**src/rtl/pc_fetch_unit.sv**
```systemverilog
// Instruction fetch unit: one outstanding imem request, branch redirect with response squash.
// Optional macro MISALIGN_TRAP_EN: misaligned redirect targets raise a sticky flag and halt fetch.
module pc_fetch_unit #(
  parameter logic [31:0] RESET_VECTOR = 32'h0000_0000
) (
  input  logic        clk,
  input  logic        rst,
  input  logic        in_branch_taken,
  input  logic [31:0] in_branch_address,
  input  logic        in_stall,
  output logic        imem_req,
  output logic [31:0] imem_addr,
  input  logic        imem_ready,
  input  logic [31:0] imem_rdata,
  output logic [31:0] out_pc,
  output logic [31:0] out_instr,
  output logic        out_valid
`ifdef MISALIGN_TRAP_EN
  ,
  output logic        out_misalign
`endif
);

`ifdef MISALIGN_TRAP_EN
  typedef enum logic [1:0] {IDLE, FETCH, HOLD, HALT} state_e;
`else
  typedef enum logic [1:0] {IDLE, FETCH, HOLD} state_e;
`endif

  state_e      state_q;
  logic [31:0] fetch_pc_q;
  logic [31:0] req_addr_q;
  logic        squash_q;
  logic        imem_req_q;
  logic        out_valid_q;
  logic [31:0] out_pc_q;
  logic [31:0] out_instr_q;
  logic [31:0] target_d;
`ifdef MISALIGN_TRAP_EN
  logic        misalign_q;
  logic        bad_target_d;
`endif

  always_comb begin
`ifdef MISALIGN_TRAP_EN
    target_d     = in_branch_address;
    bad_target_d = in_branch_taken && (in_branch_address[1:0] != 2'b00);
`else
    target_d     = in_branch_address & 32'hFFFF_FFFC;
`endif
  end

  // req_addr_q is the address of the request on the bus; fetch_pc_q may run ahead of it
  // while a squashed response is still outstanding.
  always_ff @(posedge clk) begin
    if (rst) begin
      state_q     <= IDLE;
      fetch_pc_q  <= RESET_VECTOR;
      req_addr_q  <= RESET_VECTOR;
      squash_q    <= 1'b0;
      imem_req_q  <= 1'b0;
      out_valid_q <= 1'b0;
      out_pc_q    <= '0;
      out_instr_q <= '0;
`ifdef MISALIGN_TRAP_EN
      misalign_q  <= 1'b0;
`endif
    end else begin
      case (state_q)
        IDLE: begin
          state_q    <= FETCH;
          imem_req_q <= 1'b1;
          if (in_branch_taken) begin
            fetch_pc_q <= target_d;
            req_addr_q <= target_d;
          end else begin
            req_addr_q <= fetch_pc_q;
          end
        end
        FETCH: begin
          if (in_branch_taken) begin
            fetch_pc_q <= target_d;
            if (imem_ready) begin
              req_addr_q <= target_d;
              squash_q   <= 1'b0;
            end else begin
              squash_q   <= 1'b1;
            end
          end else if (imem_ready) begin
            if (squash_q) begin
              squash_q   <= 1'b0;
              req_addr_q <= fetch_pc_q;
            end else begin
              out_pc_q    <= req_addr_q;
              out_instr_q <= imem_rdata;
              out_valid_q <= 1'b1;
              fetch_pc_q  <= req_addr_q + 32'd4;
              imem_req_q  <= 1'b0;
              state_q     <= HOLD;
            end
          end
        end
        HOLD: begin
          if (in_branch_taken) begin
            out_valid_q <= 1'b0;
            fetch_pc_q  <= target_d;
            req_addr_q  <= target_d;
            imem_req_q  <= 1'b1;
            state_q     <= FETCH;
          end else if (!in_stall) begin
            out_valid_q <= 1'b0;
            req_addr_q  <= fetch_pc_q;
            imem_req_q  <= 1'b1;
            state_q     <= FETCH;
          end
        end
`ifdef MISALIGN_TRAP_EN
        HALT: begin
        end
`endif
        default: state_q <= IDLE;
      endcase
`ifdef MISALIGN_TRAP_EN
      // Trap overrides whatever the state case decided this cycle.
      if (bad_target_d && (state_q != HALT)) begin
        misalign_q  <= 1'b1;
        state_q     <= HALT;
        imem_req_q  <= 1'b0;
        out_valid_q <= 1'b0;
        squash_q    <= 1'b0;
      end
`endif
    end
  end

  assign imem_req  = imem_req_q;
  assign imem_addr = req_addr_q;
  assign out_pc    = out_pc_q;
  assign out_instr = out_instr_q;
  assign out_valid = out_valid_q;
`ifdef MISALIGN_TRAP_EN
  assign out_misalign = misalign_q;
`endif

endmodule

```
**config.mk**
```make
export PLATFORM = ihp-sg13g2
export DESIGN_NAME = pc_fetch_unit
export DESIGN_NICKNAME = d
export VERILOG_FILES = /design/src/rtl/pc_fetch_unit.sv
export SDC_FILE = /design/constraint.sdc
export NUM_CORES = 1
export LEC_CHECK = 0
export BUFFER_PORTS_ARGS = -buffer_cell sg13g2_buf_2
export CAP_MARGIN = 5
export CELL_PAD_IN_SITES_DETAIL_PLACEMENT = 1
export CELL_PAD_IN_SITES_GLOBAL_PLACEMENT = 1
export CORE_ASPECT_RATIO = 1.5
export CORE_UTILIZATION = 46
export CTS_CLUSTER_SIZE = 8
export DETAILED_ROUTE_END_ITERATION = 8
export GPL_ROUTABILITY_DRIVEN = 0
export PLACE_DENSITY = 0.95
export SLEW_MARGIN = 10
export SYNTH_ARGS = -nofsm -noshare
export SYNTH_HDL_FRONTEND = slang
export SYNTH_SLANG_ARGS = --single-unit
```
**constraint.sdc**
```tcl
create_clock -name clk -period 4.8 [get_ports clk]
set_clock_uncertainty 0.1 [all_clocks]
set_input_delay 0.96 -clock clk [delete_from_list [all_inputs] [get_ports clk]]
set_output_delay 0.96 -clock clk [all_outputs]
set_load 0.03 [all_outputs]
```
==> results of run 1 <==
worst min path at each step:
stage,from,endpoint,slack (ps),cells past startpoint
2_1_floorplan,fetch_pc_q[0],fetch_pc_q[0],180,2
3_3_place_gp,out_pc[16],out_pc[16],190,2
3_5_place_dp,out_instr[27],out_instr[27],190,2
4_1_cts,out_instr[27],out_instr[27],200,2
5_1_grt,out_instr[26],out_instr[26],210,2
6_report,out_instr[6],out_instr[6],190,2
routing by layer:
metal | global-route usage | wire length, um | vias to the layer above | share of wire
Metal1 | - | - | 3322 | -
Metal2 | 0.3061 | 18460 | 3180 | 0.55
Metal3 | 0.1549 | 13580 | 186 | 0.41
Metal4 | 0.004551 | 1287 | 5 | 0.039
Metal5 | 0 | 19 | - | 0.00057
cells by family after synthesis:
logic type	Yosys count	share of synthesized area
and+or+nand+nor	372	0.2436
muxes	26	0.03783
other	1	0.0005820
DFF	133	0.5225
buffers and inverters	82	0.05005
AOI/OAI and AO/OA	149	0.1175
xor gates and xnor gates	24	0.02794
state kept, by name, summed over array words and instances, names as in the netlist:
signal      cells
out_pc         32
imem_addr      32
out_instr      32
out_valid       1
fetch_pc_q     32
squash_q        1
state_q         2
imem_req        1
layout by cell type (no fill, tap or decap), types with 4 or more instances in the layout:
cell	n
a21o_1	4
a21oi_1	78
a221oi_1	10
a22oi_1	25
and2_1	17
buf_1	69
buf_16	16
buf_2	164
buf_8	33
dfrbpq_1	133
inv_1	14
mux2_1	26
nand2_1	169
nand2b_1	4
nand3_1	9
nand3b_1	4
nand4_1	7
nor2_1	72
nor2b_1	15
nor3_1	45
nor4_1	8
o21ai_1	32
or2_1	13
tiehi	133
xnor2_1	10
xor2_1	14
cell type report:
cell class	count	area, um^2
Multi-Input combinational cell	571	5323
Tie cell	133	965.3
Inverter	9	48.99
Clock inverter	5	27.22
Sequential cell	133	6516
Fill cell	1797	9950
Clock buffer	49	1504
Timing Repair Buffer	233	1989
where the power goes:
group	switching [uW]	internal [uW]
clock	436	990
sequential	43.1	1570
combinational	166	96.2
stage by stage:
stage	worst slack, ps	cells	total power [uW]	hold WS, ps
6_report	2115	1133	3303	193.1
5_1_grt	1959	1133	3394	212.9
4_1_cts	2163	1133	3305	196.8
3_5_place_dp	1828	1079	1877	189.6
3_3_place_gp	1889	1079	1866	185.4
2_1_floorplan	2769	919	1779	177.8
critical path: stages:
cell and delay (ps):
buf_2 110, buf_1 180, nor2b_1 150, nand3b_1 410, buf_1 280, buf_1 190, buf_1 190, buf_1 170
nand2_1 80, a21oi_1 80
==> impl_metrics.ini, run 1 <==
[outcome]
status = finished, violations left
violations = max-fanout violations

[pwr]
worst_ir_drop_vdd_mv = 3.676
powerDensity_mw_per_mm2 = 201.7
leakagePower_uw = 0.5896

[finish]
syn2layout_area_growth_pct = 31.30
layout.nets = 1199
post-route-util = 0.6220
num_antenna_cells = 0
drive_gt1_frac = 0.1898
stdcell_area_mm2 = 0.01637

[clocking]
h-tree-depth = 5
cts-root-buf = buf_8
cts_buffers = 49
clk_pin_slew_ps = 20
cts_resized = 0
cts.sinks = 133
cts_setup_buffers = 0
cts_hold_buffers = 0
cts_tree = built
clk_path_buf_depth = 3
worstSkewPairLatency_ps = 370

[floorplanning]
die_w_um = 169.4
row_count = 52
io_pins = 167
initial_core_util = 0.4737
design.core.area_mm2 = 0.02632
n_tap_cell = 0
die_h_um = 236.7
fp.dieArea_mm2 = 0.04010

[logic_synthesis]
syn_avg_cell_area_um2 = 15.85
synth.most_common_cell = nand2_1
synth_top_area_cell = dfrbpq_1
synth_ff_type = dfrbpq_1
synth-seq-cells = 133
synth_top_area_frac = 0.5225
synth_area_mm2 = 0.01247
syn_inst = 787
synth_area_leaders = dfrbpq_1 (52%), nand2_1 (9.8%), a21oi_1 (5.7%), nor2_1 (4.2%), mux2_1 (3.8%)
yosysUniqueCellTypes = 30
synth_common_cells = nand2_1 (169), dfrbpq_1 (133), a21oi_1 (78)
seq_area_frac_synth = 0.5225
synth_warnings = 1

[detailed_routing]
route.detailed.drc = 0
drtPass1Iterations = 4
routed_wl_mm = 33.34
via_per_inst = 5.907
ant_nets = 0
drt_iter0_markers = 435
wl_per_cell_um = 29.43
num_vias = 6693

[setup_path]
arrival_ps = 2820
timing.rr.start = squash_q
startpoint = in_branch_taken
ff2ff_path_depth = 7
endpoint = out_instr[1]
r2r-end = out_instr[15]
start_kind = primary input
crit_type = in2reg
required_ps = 4940
critPathCaptureType = flip-flop
reg2reg_setup_slack_ps = 2740
path_max_fanout = 8

[global_routing]
track_usage = 0.1119
grt_max_degree = 17
grt_pass1_wl_mm = 50.41
grt_pass1_vias = 6752
gr-total-overflow = 0
antenna_found_initial = 0

[sta]
finalHoldViolCount = 0
setup_violations = 0
fin_crit_sh = 0.5593
worst_pin_slew_ps = 773.5
tns_ps = 0
post-route-min-period_ps = 2685
drv_fanout = 1
max_freq_mhz = 372.5
drv_slew = 0
rsz0062_at_grt = false
relSlewSlack = 0.6915

[placed_design]
dpl-instance-area_mm2 = 0.01484
detailed_place_hpwl_mm = 24.01
io_buffers = 164

[flow_run]
drv_cap = 0

[hold_path]
min_path_type = reg2reg
No activity file was read; power rests on OpenSTA's default activity.
==> run 2, diff against run 1 <==
- CORE_UTILIZATION: 46 -> 39
- PLACE_DENSITY: 0.95 -> 0.86
- clock period: 4.8 -> 2.3 ns (I/O delays scaled with it)
==> impl_metrics.ini, run 2 (synthesized netlist as in run 1, its figures left out) <==
[sta]
relSlewSlack = 0.8411
post-route-min-period_ps = 1873
finalHoldViolCount = 0
drv_fanout = 1
max_freq_mhz = 533.9
tns_ps = 0
worst_pin_slew_ps = 398.5
rsz0062_at_grt = false
setup_violations = 0
finalWorstSetupSlack_ps = 427.0
fin_crit_sh = 0.8143
drv_slew = 0

[setup_path]
start_kind = flip-flop
startpoint = imem_addr[2]
crit_chain = nand4_1, or4_1, nor4_2, a221oi_1, or4_1
cpMaxStageDelayCell = nor4_2
critPathCaptureType = flip-flop
cp_common_cell = or4_1
crit_type = reg2reg
cp_top_family = simple AND/OR/NAND/NOR gates
required_ps = 2450
crit_buf_inv = 0
arrival_ps = 2020
cp_slowest_stage_delay_ps = 390
timing.rr.start = imem_addr[2]
path_max_fanout = 8

[finish]
num_antenna_cells = 0
syn2layout_area_growth_pct = 32.23
layout.nets = 1213
drive_gt1_frac = 0.1944
post-route-util = 0.5262
final_common_cell = buf_2
layout_common_cells = buf_2 (172), nand2_1 (169), dfrbpq_1 (133), tiehi (133), a21oi_1 (78)
stdcell_area_mm2 = 0.01649

[floorplanning]
io_pins = 167
fp.dieArea_mm2 = 0.04597
die_h_um = 254.0
initial_core_util = 0.3980
row_count = 57
die_w_um = 181
n_tap_cell = 0
design.core.area_mm2 = 0.03134

[clocking]
cts_buffers = 49
cts_resized = 0
h-tree-depth = 5
cts_hold_buffers = 0
worstSkewPairLatency_ps = 370
cts.sinks = 133
cts-root-buf = buf_8
cts_setup_buffers = 0
clk_path_buf_depth = 3
clk_pin_slew_ps = 30
cts_tree = built

[detailed_routing]
wl_per_cell_um = 27.25
route.detailed.drc = 0
drt_iter0_markers = 296
drtPass1Iterations = 5
via_per_inst = 5.539
num_vias = 6353
routed_wl_mm = 31.26
ant_nets = 0

[pwr]
worst_ir_drop_vdd_mv = 7.893
leakagePower_uw = 0.9050
p_total_uw = 6849
powerDensity_mw_per_mm2 = 415.4

[global_routing]
gr-total-overflow = 0
track_usage = 0.09097
grt_max_degree = 17
antenna_found_initial = 0
grt_pass1_wl_mm = 48.02
grt_pass1_vias = 6659

[hold_path]
min_path_type = in2reg
min_from = imem_rdata[10]

[placed_design]
dpl_worst_slack_ps = 424.7
detailed_place_hpwl_mm = 23.86
io_buffers = 164
dpl-instance-area_mm2 = 0.01496

[outcome]
violations = max-fanout violations
status = finished, violations left

[flow_run]
drv_cap = 0
==> run 2: through the flow <==
stage | hold slack (ps) | cells
3_3_place_gp | 185.3 | 1093
6_report | 163.6 | 1147
5_1_grt | 140.8 | 1147
2_1_floorplan | 177.8 | 919
3_5_place_dp | 188.4 | 1093
4_1_cts | 141.4 | 1147
==> run 2: worst register-to-register path, stage by stage, from the launching register on <==
cell      delay [ps]
dfrbpq_1         290
nand4_1          260
or4_1            340
nor4_2           390
a221oi_1         170
or4_1            210
==> run 2: layout make-up <==
| class | count | area [um^2] |
|---|---|---|
| fill | 2189 | 14850 |
| timing repair buffer | 247 | 2105 |
| clock inverter | 5 | 27.22 |
| multi-input combinational | 571 | 5323 |
| sequential | 133 | 6516 |
| inverter | 9 | 48.99 |
| tie | 133 | 965.3 |
| clock buffer | 49 | 1504 |
==> run 2: worst paths after layout <==
path	end	slack (ps)	cells after the start
setup / recovery	fetch_pc_q[31]	430	5
hold / removal	out_instr[10]	160	3
setup reg to reg	fetch_pc_q[31]	430	5
hold reg to reg	out_instr[10]	190	2
==> run 2: power breakdown <==
group | internal [uW] | switching, uW
Sequential | 3280 | 83.7
Clock | 2060 | 876
Combinational | 205 | 338
==> run 2: routing by layer <==
layer | wire length, um | GRT usage
Metal5 | 15 | 0
Metal4 | 968 | 0.001459
Metal3 | 12740 | 0.1292
Metal2 | 17540 | 0.2471
